This design was run with modified .lib files in place of the original ASAP7 PDK's. Gate delays, capacitances and power were changed (see the excerpt below), so these are not the results of the original ASAP7. The PDK's .lef, .gds and wire RC files are unchanged.

<file path="src/rtl/piso_tx_if.sv">
// Handshake and serial-side bundle for piso_tx: parallel words in, one bit per enabled clock out.
interface piso_tx_if #(
    parameter int WIDTH = 4
);
    logic [WIDTH-1:0] din;
    logic             din_valid;
    logic             din_ready;
    logic             so_en;
    logic             so;
    logic             so_valid;
    logic             frame_start;
    logic             busy;

    modport master (
        output din, din_valid, so_en,
        input  din_ready, so, so_valid, frame_start, busy
    );

    modport slave (
        input  din, din_valid, so_en,
        output din_ready, so, so_valid, frame_start, busy
    );
endinterface

</file>
<file path="src/rtl/piso_tx.sv">
// Parallel-in/serial-out transmitter with a one-word holding buffer, so back-to-back words
// leave with no idle bit between them; frame_start marks the first bit of every word.
module piso_tx #(
    parameter int WIDTH     = 4,
    parameter bit MSB_FIRST = 1'b1
) (
    input logic      clk,
    input logic      clear_n,
    piso_tx_if.slave bus
);
    localparam int            CW   = (WIDTH > 1) ? $clog2(WIDTH) : 1;
    localparam logic [CW-1:0] LAST = CW'(WIDTH - 1);

    typedef enum logic {
        IDLE,
        SHIFT
    } state_t;

    state_t           state;
    logic [WIDTH-1:0] shreg;
    logic [WIDTH-1:0] hold;
    logic             hold_full;
    logic [CW-1:0]    cnt;
    logic             so_r;
    logic             so_valid_r;
    logic             frame_start_r;

    logic accept;
    logic last_taken;

    // Bit presented first out of a freshly loaded or freshly shifted word.
    function automatic logic lead(input logic [WIDTH-1:0] w);
        return MSB_FIRST ? w[WIDTH-1] : w[0];
    endfunction

    function automatic logic [WIDTH-1:0] advance(input logic [WIDTH-1:0] w);
        return MSB_FIRST ? {w[WIDTH-2:0], 1'b0} : {1'b0, w[WIDTH-1:1]};
    endfunction

    assign accept     = bus.din_valid && !hold_full;
    assign last_taken = (state == SHIFT) && bus.so_en && (cnt == LAST);

    assign bus.din_ready   = !hold_full;
    assign bus.so          = so_r;
    assign bus.so_valid    = so_valid_r;
    assign bus.frame_start = frame_start_r;
    assign bus.busy        = (state == SHIFT) || hold_full;

    always_ff @(posedge clk) begin
        if (!clear_n) begin
            state         <= IDLE;
            cnt           <= '0;
            hold_full     <= 1'b0;
            so_r          <= 1'b0;
            so_valid_r    <= 1'b0;
            frame_start_r <= 1'b0;
            // NOTE: the data registers are cleared as well, so no bit of a discarded word can resurface.
            shreg         <= '0;
            hold          <= '0;
        end else begin
            case (state)
                IDLE: begin
                    if (accept) begin
                        shreg         <= bus.din;
                        so_r          <= lead(bus.din);
                        so_valid_r    <= 1'b1;
                        frame_start_r <= 1'b1;
                        cnt           <= '0;
                        state         <= SHIFT;
                    end
                end

                SHIFT: begin
                    if (bus.so_en) begin
                        if (cnt != LAST) begin
                            shreg         <= advance(shreg);
                            so_r          <= lead(advance(shreg));
                            cnt           <= cnt + 1'b1;
                            frame_start_r <= 1'b0;
                        end else if (hold_full) begin
                            shreg         <= hold;
                            so_r          <= lead(hold);
                            cnt           <= '0;
                            frame_start_r <= 1'b1;
                            hold_full     <= 1'b0;
                        end else if (accept) begin
                            // Bypass: the word arriving on the last-bit edge skips the hold register.
                            shreg         <= bus.din;
                            so_r          <= lead(bus.din);
                            cnt           <= '0;
                            frame_start_r <= 1'b1;
                        end else begin
                            state         <= IDLE;
                            so_r          <= 1'b0;
                            so_valid_r    <= 1'b0;
                            frame_start_r <= 1'b0;
                        end
                    end

                    // A stalled or mid-word accept parks the word until the current one drains.
                    if (accept && !last_taken) begin
                        hold      <= bus.din;
                        hold_full <= 1'b1;
                    end
                end

                default: state <= IDLE;
            endcase
        end
    end
endmodule
</file>
<file path="src/flat_wrapper.sv">
// flat-port wrapper written by rule: the top's interface ports become plain ports
module piso_tx_flat 
#(
    parameter int WIDTH     = 4,
    parameter bit MSB_FIRST = 1'b1
)
  (clk, clear_n, bus_din, bus_din_valid, bus_so_en, bus_din_ready, bus_so, bus_so_valid, bus_frame_start, bus_busy);
  piso_tx_if #(.WIDTH(WIDTH)) bus_i ();
  input logic clk;
  input logic clear_n;
  input wire logic [$bits(bus_i.din)-1:0] bus_din;
  input wire logic [$bits(bus_i.din_valid)-1:0] bus_din_valid;
  input wire logic [$bits(bus_i.so_en)-1:0] bus_so_en;
  output wire logic [$bits(bus_i.din_ready)-1:0] bus_din_ready;
  output wire logic [$bits(bus_i.so)-1:0] bus_so;
  output wire logic [$bits(bus_i.so_valid)-1:0] bus_so_valid;
  output wire logic [$bits(bus_i.frame_start)-1:0] bus_frame_start;
  output wire logic [$bits(bus_i.busy)-1:0] bus_busy;
  assign bus_i.din = bus_din;
  assign bus_i.din_valid = bus_din_valid;
  assign bus_i.so_en = bus_so_en;
  assign bus_din_ready = bus_i.din_ready;
  assign bus_so = bus_i.so;
  assign bus_so_valid = bus_i.so_valid;
  assign bus_frame_start = bus_i.frame_start;
  assign bus_busy = bus_i.busy;
  piso_tx #(.WIDTH(WIDTH), .MSB_FIRST(MSB_FIRST)) u_core (.clk(clk), .clear_n(clear_n), .bus(bus_i));
endmodule
</file>
<file path="config.mk">
export PLATFORM = asap7
export DESIGN_NAME = piso_tx_flat
export DESIGN_NICKNAME = d
export VERILOG_FILES = /design/src/rtl/piso_tx_if.sv /design/src/rtl/piso_tx.sv /design/src/flat_wrapper.sv
export SDC_FILE = /design/constraint.sdc
export NUM_CORES = 1
export LEC_CHECK = 0
export BUFFER_PORTS_ARGS = -buffer_cell BUFx2_ASAP7_75t_R
export CAP_MARGIN = 20
export CELL_PAD_IN_SITES_DETAIL_PLACEMENT = 0
export CELL_PAD_IN_SITES_GLOBAL_PLACEMENT = 1
export CORE_UTILIZATION = 29
export CORNER = TC
export CTS_CLUSTER_DIAMETER = 40
export DETAILED_ROUTE_END_ITERATION = 12
export PLACE_DENSITY_LB_ADDON = 0.1
export SKIP_LAST_GASP = 1
export SYNTH_ARGS = -nofsm -noshare
export SYNTH_HDL_FRONTEND = slang
export SYNTH_SLANG_ARGS = --single-unit
export TC_NLDM_LIB_FILES = /design/modified/asap7sc7p5t_AO_RVT_TT_nldm_211120.lib /design/modified/asap7sc7p5t_INVBUF_RVT_TT_nldm_220122.lib /design/modified/asap7sc7p5t_OA_RVT_TT_nldm_211120.lib /design/modified/asap7sc7p5t_SIMPLE_RVT_TT_nldm_211120.lib /design/modified/asap7sc7p5t_SEQ_RVT_TT_nldm_220123.lib
</file>
<file path="constraint.sdc">
# times in ps, capacitances in fF
create_clock -name clk -period 436 [get_ports clk]
set_clock_uncertainty 15 [all_clocks]
set_input_delay 109 -clock clk [delete_from_list [all_inputs] [get_ports clk]]
set_output_delay 109 -clock clk [all_outputs]
set_load 2 [all_outputs]
</file>
<file path="asap7_excerpts/config.mk">
# From asap7/config.mk (excerpt)
# The design's config.mk overrides what is set with ?=.
export DONT_USE_CELLS          = *x1p*_ASAP7* *xp*_ASAP7*
export DONT_USE_CELLS          += SDF* ICG*
export IO_PLACER_H             ?= M4
export IO_PLACER_V             ?= M5
export MIN_ROUTING_LAYER       ?= M2
export MIN_CLK_ROUTING_LAYER   ?= M4
export MAX_ROUTING_LAYER       ?= M7
</file>
<file path="asap7_excerpts/tech.lef">
# From asap7/lef/asap7_tech_1x_201209.lef (excerpt)
LAYER M2
  TYPE ROUTING ;
  DIRECTION HORIZONTAL ;
  WIDTH 0.018 ;
  PITCH 0.045 0.036 ;
END M2
LAYER M3
  TYPE ROUTING ;
  DIRECTION VERTICAL ;
  PITCH 0.036 ;
  WIDTH 0.018 ;
END M3
LAYER M4
  TYPE ROUTING ;
  DIRECTION HORIZONTAL ;
  PITCH 0.048 ;
  WIDTH 0.024 ;
END M4
LAYER M5
  TYPE ROUTING ;
  DIRECTION VERTICAL ;
  PITCH 0.048 ;
  WIDTH 0.024 ;
END M5
LAYER M6
  TYPE ROUTING ;
  DIRECTION HORIZONTAL ;
  PITCH 0.064 ;
  WIDTH 0.032 ;
END M6
LAYER M7
  TYPE ROUTING ;
  DIRECTION VERTICAL ;
  PITCH 0.064 ;
  WIDTH 0.032 ;
  TYPE ROUTING ;
  DIRECTION VERTICAL ;
END M7
# From asap7/lef/asap7sc7p5t_28_R_1x_220121a.lef (excerpt)
SITE asap7sc7p5t
  CLASS CORE ;
  SIZE 0.054 BY 0.270 ;
END asap7sc7p5t
</file>
<file path="asap7_excerpts/setRC.tcl">
# From asap7/setRC.tcl (excerpt)
# Resistance in kohm and capacitance in fF, per um of wire. Final timing uses extracted values instead.
set_layer_rc -layer M2 -resistance 4.62311E-02 -capacitance 1.84542E-01
set_layer_rc -layer M3 -resistance 3.63251E-02 -capacitance 1.53955E-01
set_layer_rc -layer M4 -resistance 2.03083E-02 -capacitance 1.89434E-01
set_layer_rc -layer M5 -resistance 1.93005E-02 -capacitance 1.71593E-01
set_layer_rc -layer M6 -resistance 1.18619E-02 -capacitance 1.76146E-01
set_layer_rc -layer M7 -resistance 1.25311E-02 -capacitance 1.47030E-01
set_wire_rc -signal -resistance 3.23151E-02 -capacitance 1.73323E-01
set_wire_rc -clock -resistance 5.13971E-02 -capacitance 1.44549E-01
</file>
<file path="asap7_excerpts/modified/cells.lib">
/* Modified .lib (not the original ASAP7 values) */
/* Excerpt of the modified library that the flow read. It holds, for a selection of cell families,
   the type with the most instances after synthesis. Some cells of the worst setup path after layout
   are included. Delay tables are given for some arcs of that path, cut to the rows and columns near
   its slews and loads. Further tables are examples, with their first few index points only. All
   files have the units and conditions of the first. Everything else is left out. */
/* /design/modified/asap7sc7p5t_AO_RVT_TT_nldm_211120.lib (modified) */
library (asap7sc7p5t_AO_RVT_TT_nldm_211120) {
  delay_model : table_lookup;
  capacitive_load_unit (1,ff);
  leakage_power_unit : "1pW";
  time_unit : "1ps";
  voltage_unit : "1V";
  input_threshold_pct_fall : 50;
  input_threshold_pct_rise : 50;
  nom_voltage : 0.7;
  output_threshold_pct_fall : 50;
  output_threshold_pct_rise : 50;
  slew_lower_threshold_pct_fall : 10;
  slew_lower_threshold_pct_rise : 10;
  slew_upper_threshold_pct_fall : 90;
  slew_upper_threshold_pct_rise : 90;
  lu_table_template (delay_template_7x7_x1) {
    variable_1 : input_net_transition;
    variable_2 : total_output_net_capacitance;
  }
  cell (AO21x1_ASAP7_75t_R) {
    area : 0.08748;
    leakage_power () {
      value : 93.4264;
    }
    pin (Y) {
      direction : output;
      function : "(A1 * A2) + (B)";
      timing () {
        related_pin : "A1";
        timing_sense : positive_unate;
        timing_type : combinational;
        cell_rise (delay_template_7x7_x1) {
          index_1 ("5, 10, 20");
          index_2 ("0.72, 1.44, 2.88");
          values ( \
            "16.3236, 19.5276, 25.3494", \
            "17.4083, 20.6107, 26.4272", \
            "19.4007, 22.6064, 28.4348" \
          );
        }
      }
    }
    pin (A1) {
      direction : input;
      capacitance : 0.533784;
    }
    pin (A2) {
      direction : input;
      capacitance : 0.547219;
    }
    pin (B) {
      direction : input;
      capacitance : 0.547908;
    }
  }
}
/* /design/modified/asap7sc7p5t_INVBUF_RVT_TT_nldm_220122.lib (modified) */
library (asap7sc7p5t_INVBUF_RVT_TT_nldm_211120) {
  lu_table_template (delay_template_7x7_x1) {
    variable_1 : input_net_transition;
    variable_2 : total_output_net_capacitance;
  }
  power_lut_template (power_template_7x7_x1) {
    variable_1 : input_transition_time;
    variable_2 : total_output_net_capacitance;
  }
  cell (BUFx2_ASAP7_75t_R) {
    area : 0.0729;
    leakage_power () {
      value : 65.4845;
    }
    pin (Y) {
      direction : output;
      function : "A";
      timing () {
        related_pin : "A";
        timing_sense : positive_unate;
        timing_type : combinational;
        cell_rise (delay_template_7x7_x1) {
          index_1 ("10, 20, 40, 80");
          index_2 ("1.44, 2.88");
          values ( \
            "14.7718, 17.3342", \
            "17.322, 19.9017", \
            "21.5507, 24.2112", \
            "27.2809, 30.0206" \
          );
        }
      }
      internal_power () {
        related_pin : "A";
        rise_power (power_template_7x7_x1) {
          index_1 ("5, 10, 20");
          index_2 ("1.44, 2.88, 5.76");
          values ( \
            "0.132083, 0.138399, 0.144103", \
            "0.129312, 0.135104, 0.141564", \
            "0.123546, 0.127244, 0.131391" \
          );
        }
      }
    }
    pin (A) {
      direction : input;
      capacitance : 0.416738;
    }
  }
  cell (INVx1_ASAP7_75t_R) {
    area : 0.04374;
    leakage_power () {
      value : 35.8112;
    }
    pin (Y) {
      direction : output;
      function : "!A";
      timing () {
        related_pin : "A";
        timing_sense : negative_unate;
        timing_type : combinational;
        cell_rise (delay_template_7x7_x1) {
          index_1 ("5, 10, 20");
          index_2 ("0.72, 1.44");
          values ( \
            "4.62779, 6.59364", \
            "5.82857, 7.78265", \
            "7.76744, 10.23" \
          );
        }
      }
    }
    pin (A) {
      direction : input;
      capacitance : 0.551736;
    }
  }
}
/* /design/modified/asap7sc7p5t_OA_RVT_TT_nldm_211120.lib (modified) */
library (asap7sc7p5t_OA_RVT_TT_nldm_211120) {
  lu_table_template (delay_template_7x7_x1) {
    variable_1 : input_net_transition;
    variable_2 : total_output_net_capacitance;
  }
  power_lut_template (power_template_7x7_x1) {
    variable_1 : input_transition_time;
    variable_2 : total_output_net_capacitance;
  }
  cell (OA211x2_ASAP7_75t_R) {
    area : 0.11664;
    leakage_power () {
      value : 66.5473;
    }
    pin (Y) {
      direction : output;
      function : "(A1 * B * C) + (A2 * B * C)";
      timing () {
        related_pin : "A1";
        timing_sense : positive_unate;
        timing_type : combinational;
        cell_rise (delay_template_7x7_x1) {
          index_1 ("5, 10");
          index_2 ("1.44, 2.88, 5.76");
          values ( \
            "16.6715, 19.3247, 23.7544", \
            "17.5644, 20.2209, 24.6454" \
          );
        }
      }
      internal_power () {
        related_pin : "C";
        when : "(!A1 * A2 * B)";
        rise_power (power_template_7x7_x1) {
          index_1 ("5, 10, 20");
          index_2 ("1.44, 2.88");
          values ( \
            "0.138663, 0.143217", \
            "0.13721, 0.141868", \
            "0.136176, 0.140476" \
          );
        }
      }
    }
    pin (A1) {
      direction : input;
      capacitance : 0.351426;
    }
    pin (A2) {
      direction : input;
      capacitance : 0.372174;
    }
    pin (B) {
      direction : input;
      capacitance : 0.283545;
    }
    pin (C) {
      direction : input;
      capacitance : 0.291207;
    }
  }
}
/* /design/modified/asap7sc7p5t_SIMPLE_RVT_TT_nldm_211120.lib (modified) */
library (asap7sc7p5t_SIMPLE_RVT_TT_nldm_211120) {
  lu_table_template (delay_template_7x7_x1) {
    variable_1 : input_net_transition;
    variable_2 : total_output_net_capacitance;
  }
  cell (AND2x2_ASAP7_75t_R) {
    area : 0.08748;
    leakage_power () {
      value : 112.34;
    }
    pin (Y) {
      direction : output;
      function : "(A * B)";
      timing () {
        related_pin : "A";
        timing_sense : positive_unate;
        timing_type : combinational;
        cell_rise (delay_template_7x7_x1) {
          index_1 ("5, 10, 20");
          index_2 ("1.44, 2.88");
          values ( \
            "14.1276, 16.7327", \
            "15.0082, 17.6054", \
            "16.6866, 19.2794" \
          );
        }
      }
    }
    pin (A) {
      direction : input;
      capacitance : 0.347995;
    }
    pin (B) {
      direction : input;
      capacitance : 0.378952;
    }
  }
  cell (NAND2x1_ASAP7_75t_R) {
    area : 0.08748;
    leakage_power () {
      value : 49.2672;
    }
    pin (Y) {
      direction : output;
      function : "(!A) + (!B)";
      timing () {
        related_pin : "B";
        timing_sense : negative_unate;
        timing_type : combinational;
        cell_rise (delay_template_7x7_x1) {
          index_1 ("40, 80, 160, 320");
          index_2 ("0.72, 1.44");
          values ( \
            "17.2426, 21.8369", \
            "23.4281, 29.7756", \
            "32.4913, 41.0227", \
            "46.096, 57.1997" \
          );
        }
      }
    }
    pin (A) {
      direction : input;
      capacitance : 0.802048;
    }
    pin (B) {
      direction : input;
      capacitance : 0.802168;
    }
  }
  cell (NOR2x1_ASAP7_75t_R) {
    area : 0.08748;
    leakage_power () {
      value : 73.0359;
    }
    pin (Y) {
      direction : output;
      function : "(!A * !B)";
      timing () {
        related_pin : "A";
        timing_sense : negative_unate;
        timing_type : combinational;
        cell_rise (delay_template_7x7_x1) {
          index_1 ("5, 10, 20");
          index_2 ("0.72, 1.44, 2.88");
          values ( \
            "8.54645, 11.13, 16.2197", \
            "9.93105, 12.535, 17.6512", \
            "12.1294, 15.0269, 20.1705" \
          );
        }
      }
    }
    pin (A) {
      direction : input;
      capacitance : 0.951292;
    }
    pin (B) {
      direction : input;
      capacitance : 0.966321;
    }
  }
  cell (OR2x2_ASAP7_75t_R) {
    area : 0.08748;
    leakage_power () {
      value : 111.138;
    }
    pin (Y) {
      direction : output;
      function : "(A) + (B)";
      timing () {
        related_pin : "A";
        timing_sense : positive_unate;
        timing_type : combinational;
        cell_rise (delay_template_7x7_x1) {
          index_1 ("5, 10, 20");
          index_2 ("1.44, 2.88");
          values ( \
            "15.6997, 18.5624", \
            "17.1966, 20.0729", \
            "20.054, 22.8931" \
          );
        }
      }
    }
    pin (A) {
      direction : input;
      capacitance : 0.471247;
    }
    pin (B) {
      direction : input;
      capacitance : 0.484311;
    }
  }
}
/* /design/modified/asap7sc7p5t_SEQ_RVT_TT_nldm_220123.lib (modified) */
library (asap7sc7p5t_SEQ_RVT_TT_nldm_220123) {
  lu_table_template (delay_template_7x7) {
    variable_1 : input_net_transition;
    variable_2 : total_output_net_capacitance;
  }
  power_lut_template (passive_power_template_7x1) {
    variable_1 : input_transition_time;
  }
  cell (DFFHQNx1_ASAP7_75t_R) {
    area : 0.2916;
    leakage_power () {
      value : 107.976;
    }
    pin (QN) {
      direction : output;
      function : "IQN";
      timing () {
        related_pin : "CLK";
        timing_sense : non_unate;
        timing_type : rising_edge;
        cell_fall (delay_template_7x7) {
          index_1 ("5, 10, 20");
          index_2 ("2.88, 5.76, 11.52, 23.04");
          values ( \
            "58.9449, 71.3712, 92.0028, 130.155", \
            "60.6831, 73.1098, 93.7363, 131.906", \
            "63.9543, 76.3841, 97.0178, 135.181" \
          );
        }
      }
    }
    pin (CLK) {
      direction : input;
      capacitance : 0.370294;
      internal_power () {
        when : "(!D * !QN)";
        fall_power (passive_power_template_7x1) {
          index_1 ("5, 10, 20");
          values ( \
            "0.470546, 0.467732, 0.462895" \
          );
        }
      }
    }
    pin (D) {
      direction : input;
      capacitance : 0.435881;
    }
    ff (IQN,IQNN) {
      clocked_on : "CLK";
      next_state : "!D";
    }
  }
}
</file>
Results with the modified .lib:
Cells and area after synthesis, for the excerpt's cell types.
Instances and area: DFFHQNx1 (count 14, area of all instances 4.082 um^2); BUFx2 (count 11, area of all instances 0.802 um^2); OA211x2 (count 9, area of all instances 1.050 um^2); NAND2x1 (count 9, area of all instances 0.787 um^2); INVx1 (count 9, area of all instances 0.394 um^2); AO21x1 (count 6, area of all instances 0.525 um^2); NOR2x1 (count 6, area of all instances 0.525 um^2); AND2x2 (count 5, area of all instances 0.437 um^2); OR2x2 (count 4, area of all instances 0.350 um^2); other types (17) (count 41, area of all instances 5.016 um^2); total (count 114, area of all instances 13.968 um^2).

Worst setup path after layout, arc by arc. Loads are pin plus wire capacitance. Wire resistance can move a delay away from a plain table lookup.

Kind: reg-to-output. Clock arrival at the launching flip-flop: 30.9 ps.

Arc by arc: DFFHQNx1 (pins CLK->QN, edge in and out rise->fall, wire delay to the input 0.0 ps, slew at the input 18.7 ps, load capacitance 10.99 fF, arc delay 93.9 ps, arrival at the output 124.8 ps); NAND2x1 (pins B->Y, edge in and out fall->rise, wire delay to the input 0.6 ps, slew at the input 91.2 ps, load capacitance 1.21 fF, arc delay 29.2 ps, arrival at the output 154.6 ps); BUFx2 (pins A->Y, edge in and out rise->rise, wire delay to the input 0.1 ps, slew at the input 31.5 ps, load capacitance 2.19 fF, arc delay 21.0 ps, arrival at the output 175.7 ps).

Arrival time: 176.0 ps. Required time: 312.0 ps. Slack: 136.0 ps.

Results with the modified .lib:
==> results.yml <==
status:
  outcome: "finished, final reports clean"
critical_path:
  r2r-start: "u_core.hold_full$_SDFFE_PN0P_"
  worstPathArrival_ps: 176
  r2r_cells: 4
  rrSetupSlack_ps: 194
  r2r-end: "u_core.hold[2]$_SDFFE_PN0P_"
  required_ps: 312
  cp_max_fo: 16
  critPathCaptureType: "output port"
  path_class: "register to output port"
  start_kind: "register"
synth:
  synth_area_leader_cell: "DFFHQNx1"
  async_flop_share: 0
  syn_inst: 114
  yosysMostFrequentCell: "DFFHQNx1"
  seq_area_frac_synth: 0.292
  synth-adder-area-share: 0
  synth-main-ff-cell: "DFFHQNx1"
  synth-compound-area-share: 0.319
  synth.ff_latch_count: 14
  synth_warnings: 1
  synth_common_cells: "DFFHQNx1 (14), BUFx2 (11), INVx1 (9), NAND2x1 (9), OA211x2 (9)"
  synth_comb_area_leader: "compound AO/OA/AOI/OAI gates"
  mappedNetlistNets: 122
  synth-xor-area-share: 0
  yosys.area_share.simple: 0.225
  synth_area_leaders: "DFFHQNx1 (29%), OA211x2 (7.5%), OA21x2 (5.8%)"
  avgSynthCellArea_um2: 0.123
  netlist_area_um2: 14.0
  yosysUniqueCellTypes: 26
  synth_top_area_share: 0.292
timing:
  hold_violations: 0
  fin_tns_setup_ps: 0
  slew_headroom: 0.655
  fin_crit_sh: 0.688
  final_max_slew_viol_count: 0
  max_freq_ghz: 3.33
  holdWs_ps: 45.5
  period_needed_ps: 300
  setup_slack_ps: 136
  rsz0062_at_grt: "no"
  worst_pin_slew_ps: 111
  setup_viol: 0
clock_tree:
  clk_pin_slew_ps: 19
  clockRootBuffer: "BUFx2"
  ctsHoldBuffers: 0
  cts_tree: "done"
  postCtsSetupRepairBufs: 0
  cts.htree.levels: 1
  clockBufferDepth: 2
  ctsResizeCount: 0
  cts.sinks: 14
  clock_latency_ps: 31
  numCtsBuffers: 3
die:
  num_rows: 25
  die_h_um: 8.94
  initial_core_util: 0.299
  dieArea_um2: 79.9
  die_width_um: 8.94
  io_pins: 13
  core_um2: 46.7
drt:
  first_pass_iters: 2
  routed_via_density: 5.66
  wl_m4_um: 9
  wl_m3_um: 132
  vias: 922
  wire_per_inst_um: 1.65
  wl_m2_um: 118
  drt-initial-drc-count: 18
  routed_wl_um: 269
  routed.top_layer: "M5"
  drc: 0
  postRouteAntennaNets: 0
placement:
  place_hpwl_um: 207
  port_buffers: 12
  gp_congestion: 0.480
  pre_cts_ws_ps: 171
global_routing:
  grt-ovfl-total: 0
  grt_max_degree: 19
  grt_pass1_vias: 906
  grt_use_total: 0.0469
  grt_pass1_wl_um: 455
worst_hold_path:
  hp-class: "register to register"
  hold-path-cell-count: 2
  min_to: "u_core.bus.so$_SDFFE_PN0P_"
  worstHoldStart: "u_core.bus.so$_SDFFE_PN0P_"
layout:
  drive_gt1_frac: 0.407
  nets: 122
  area_growth_pct: 6.26
  antenna_cells: 0
  post-route-util: 0.318
power:
  design_power_total_mw: 0.0762
  vdd_drop_max_uv: 686
  p_per_area_nw_per_um2: 5130
  p_leak_nw: 6.30
run:
  drv_cap: 0
-- kinds of logic after synthesis --
family                 after synthesis
AO/OA/AOI/OAI                       39
buffers and inverters               27
flip-flops                          14
AND/OR/NAND/NOR                     34
-- per-layer routing --
metal,track usage,up-vias
M1,-,382
M2,0.106,501
M3,0.0901,27
M4,0.0131,12
M5,0.0192,0
M6,0,0
M7,0,-
-- power by group --
part | switching, mW | internal (mW)
Combinational | 0.00965 | 0.00880
Sequential | 0.00353 | 0.0345
Clock | 0.0112 | 0.00859
-- metrics by stage --
stage	std cells	instance area, um2
after CTS	163	14.8
after global placement	159	14.5
after detailed placement	159	14.5
final	163	14.8
after floorplan	114	14.0
after global routing	163	14.8
-- worst max-delay path by stage --
stage	from	endpoint	slack, ps	cells past startpoint
5_1_grt	u_core.hold_full$_SDFFE_PN0P_	bus_busy	124	2
4_1_cts	u_core.hold_full$_SDFFE_PN0P_	bus_busy	134	2
3_3_place_gp	u_core.hold_full$_SDFFE_PN0P_	bus_busy	174	2
6_report	u_core.hold_full$_SDFFE_PN0P_	bus_busy	136	2
2_1_floorplan	u_core.hold_full$_SDFFE_PN0P_	bus_busy	191	2
3_5_place_dp	u_core.hold_full$_SDFFE_PN0P_	bus_busy	171	2
-- final cells by class --
| type | count | area, um2 |
|---|---|---|
| clock buffers | 4 | 0.335 |
| multi-input cells | 73 | 7.61 |
| fillers | 240 | 31.8 |
| well taps | 50 | 1.46 |
| flip-flops and latches | 14 | 4.08 |
| inverters | 9 | 0.394 |
| repair buffers | 13 | 0.962 |
-- worst max-delay path, stage by stage (launching register included) --
cell and delay, ps:
DFFHQNx1 94, NAND2x1 29, BUFx2 21
-- state kept, by name, indices dropped and copies added, names as in the netlist --
register and flops:
u_core.hold_full 1, u_core.hold 4, u_core.cnt 2, u_core.bus.so 1, u_core.bus.so_valid 1, u_core.shreg 3
u_core.state 1, u_core.bus.frame_start 1
-- placed cells by master, fill, tap and decap left out, types with 4 or more instances in the layout --
cell type and count:
AND2x2 5, OR2x2 4, OA211x2 9, INVx1 9, NAND2x1 9, BUFx2 15, OA21x2 8, NOR2x1 6
OAI21x1 6, AOI21x1 4, DFFHQNx1 14, AO21x1 6
(Power assumes the default switching activity.)
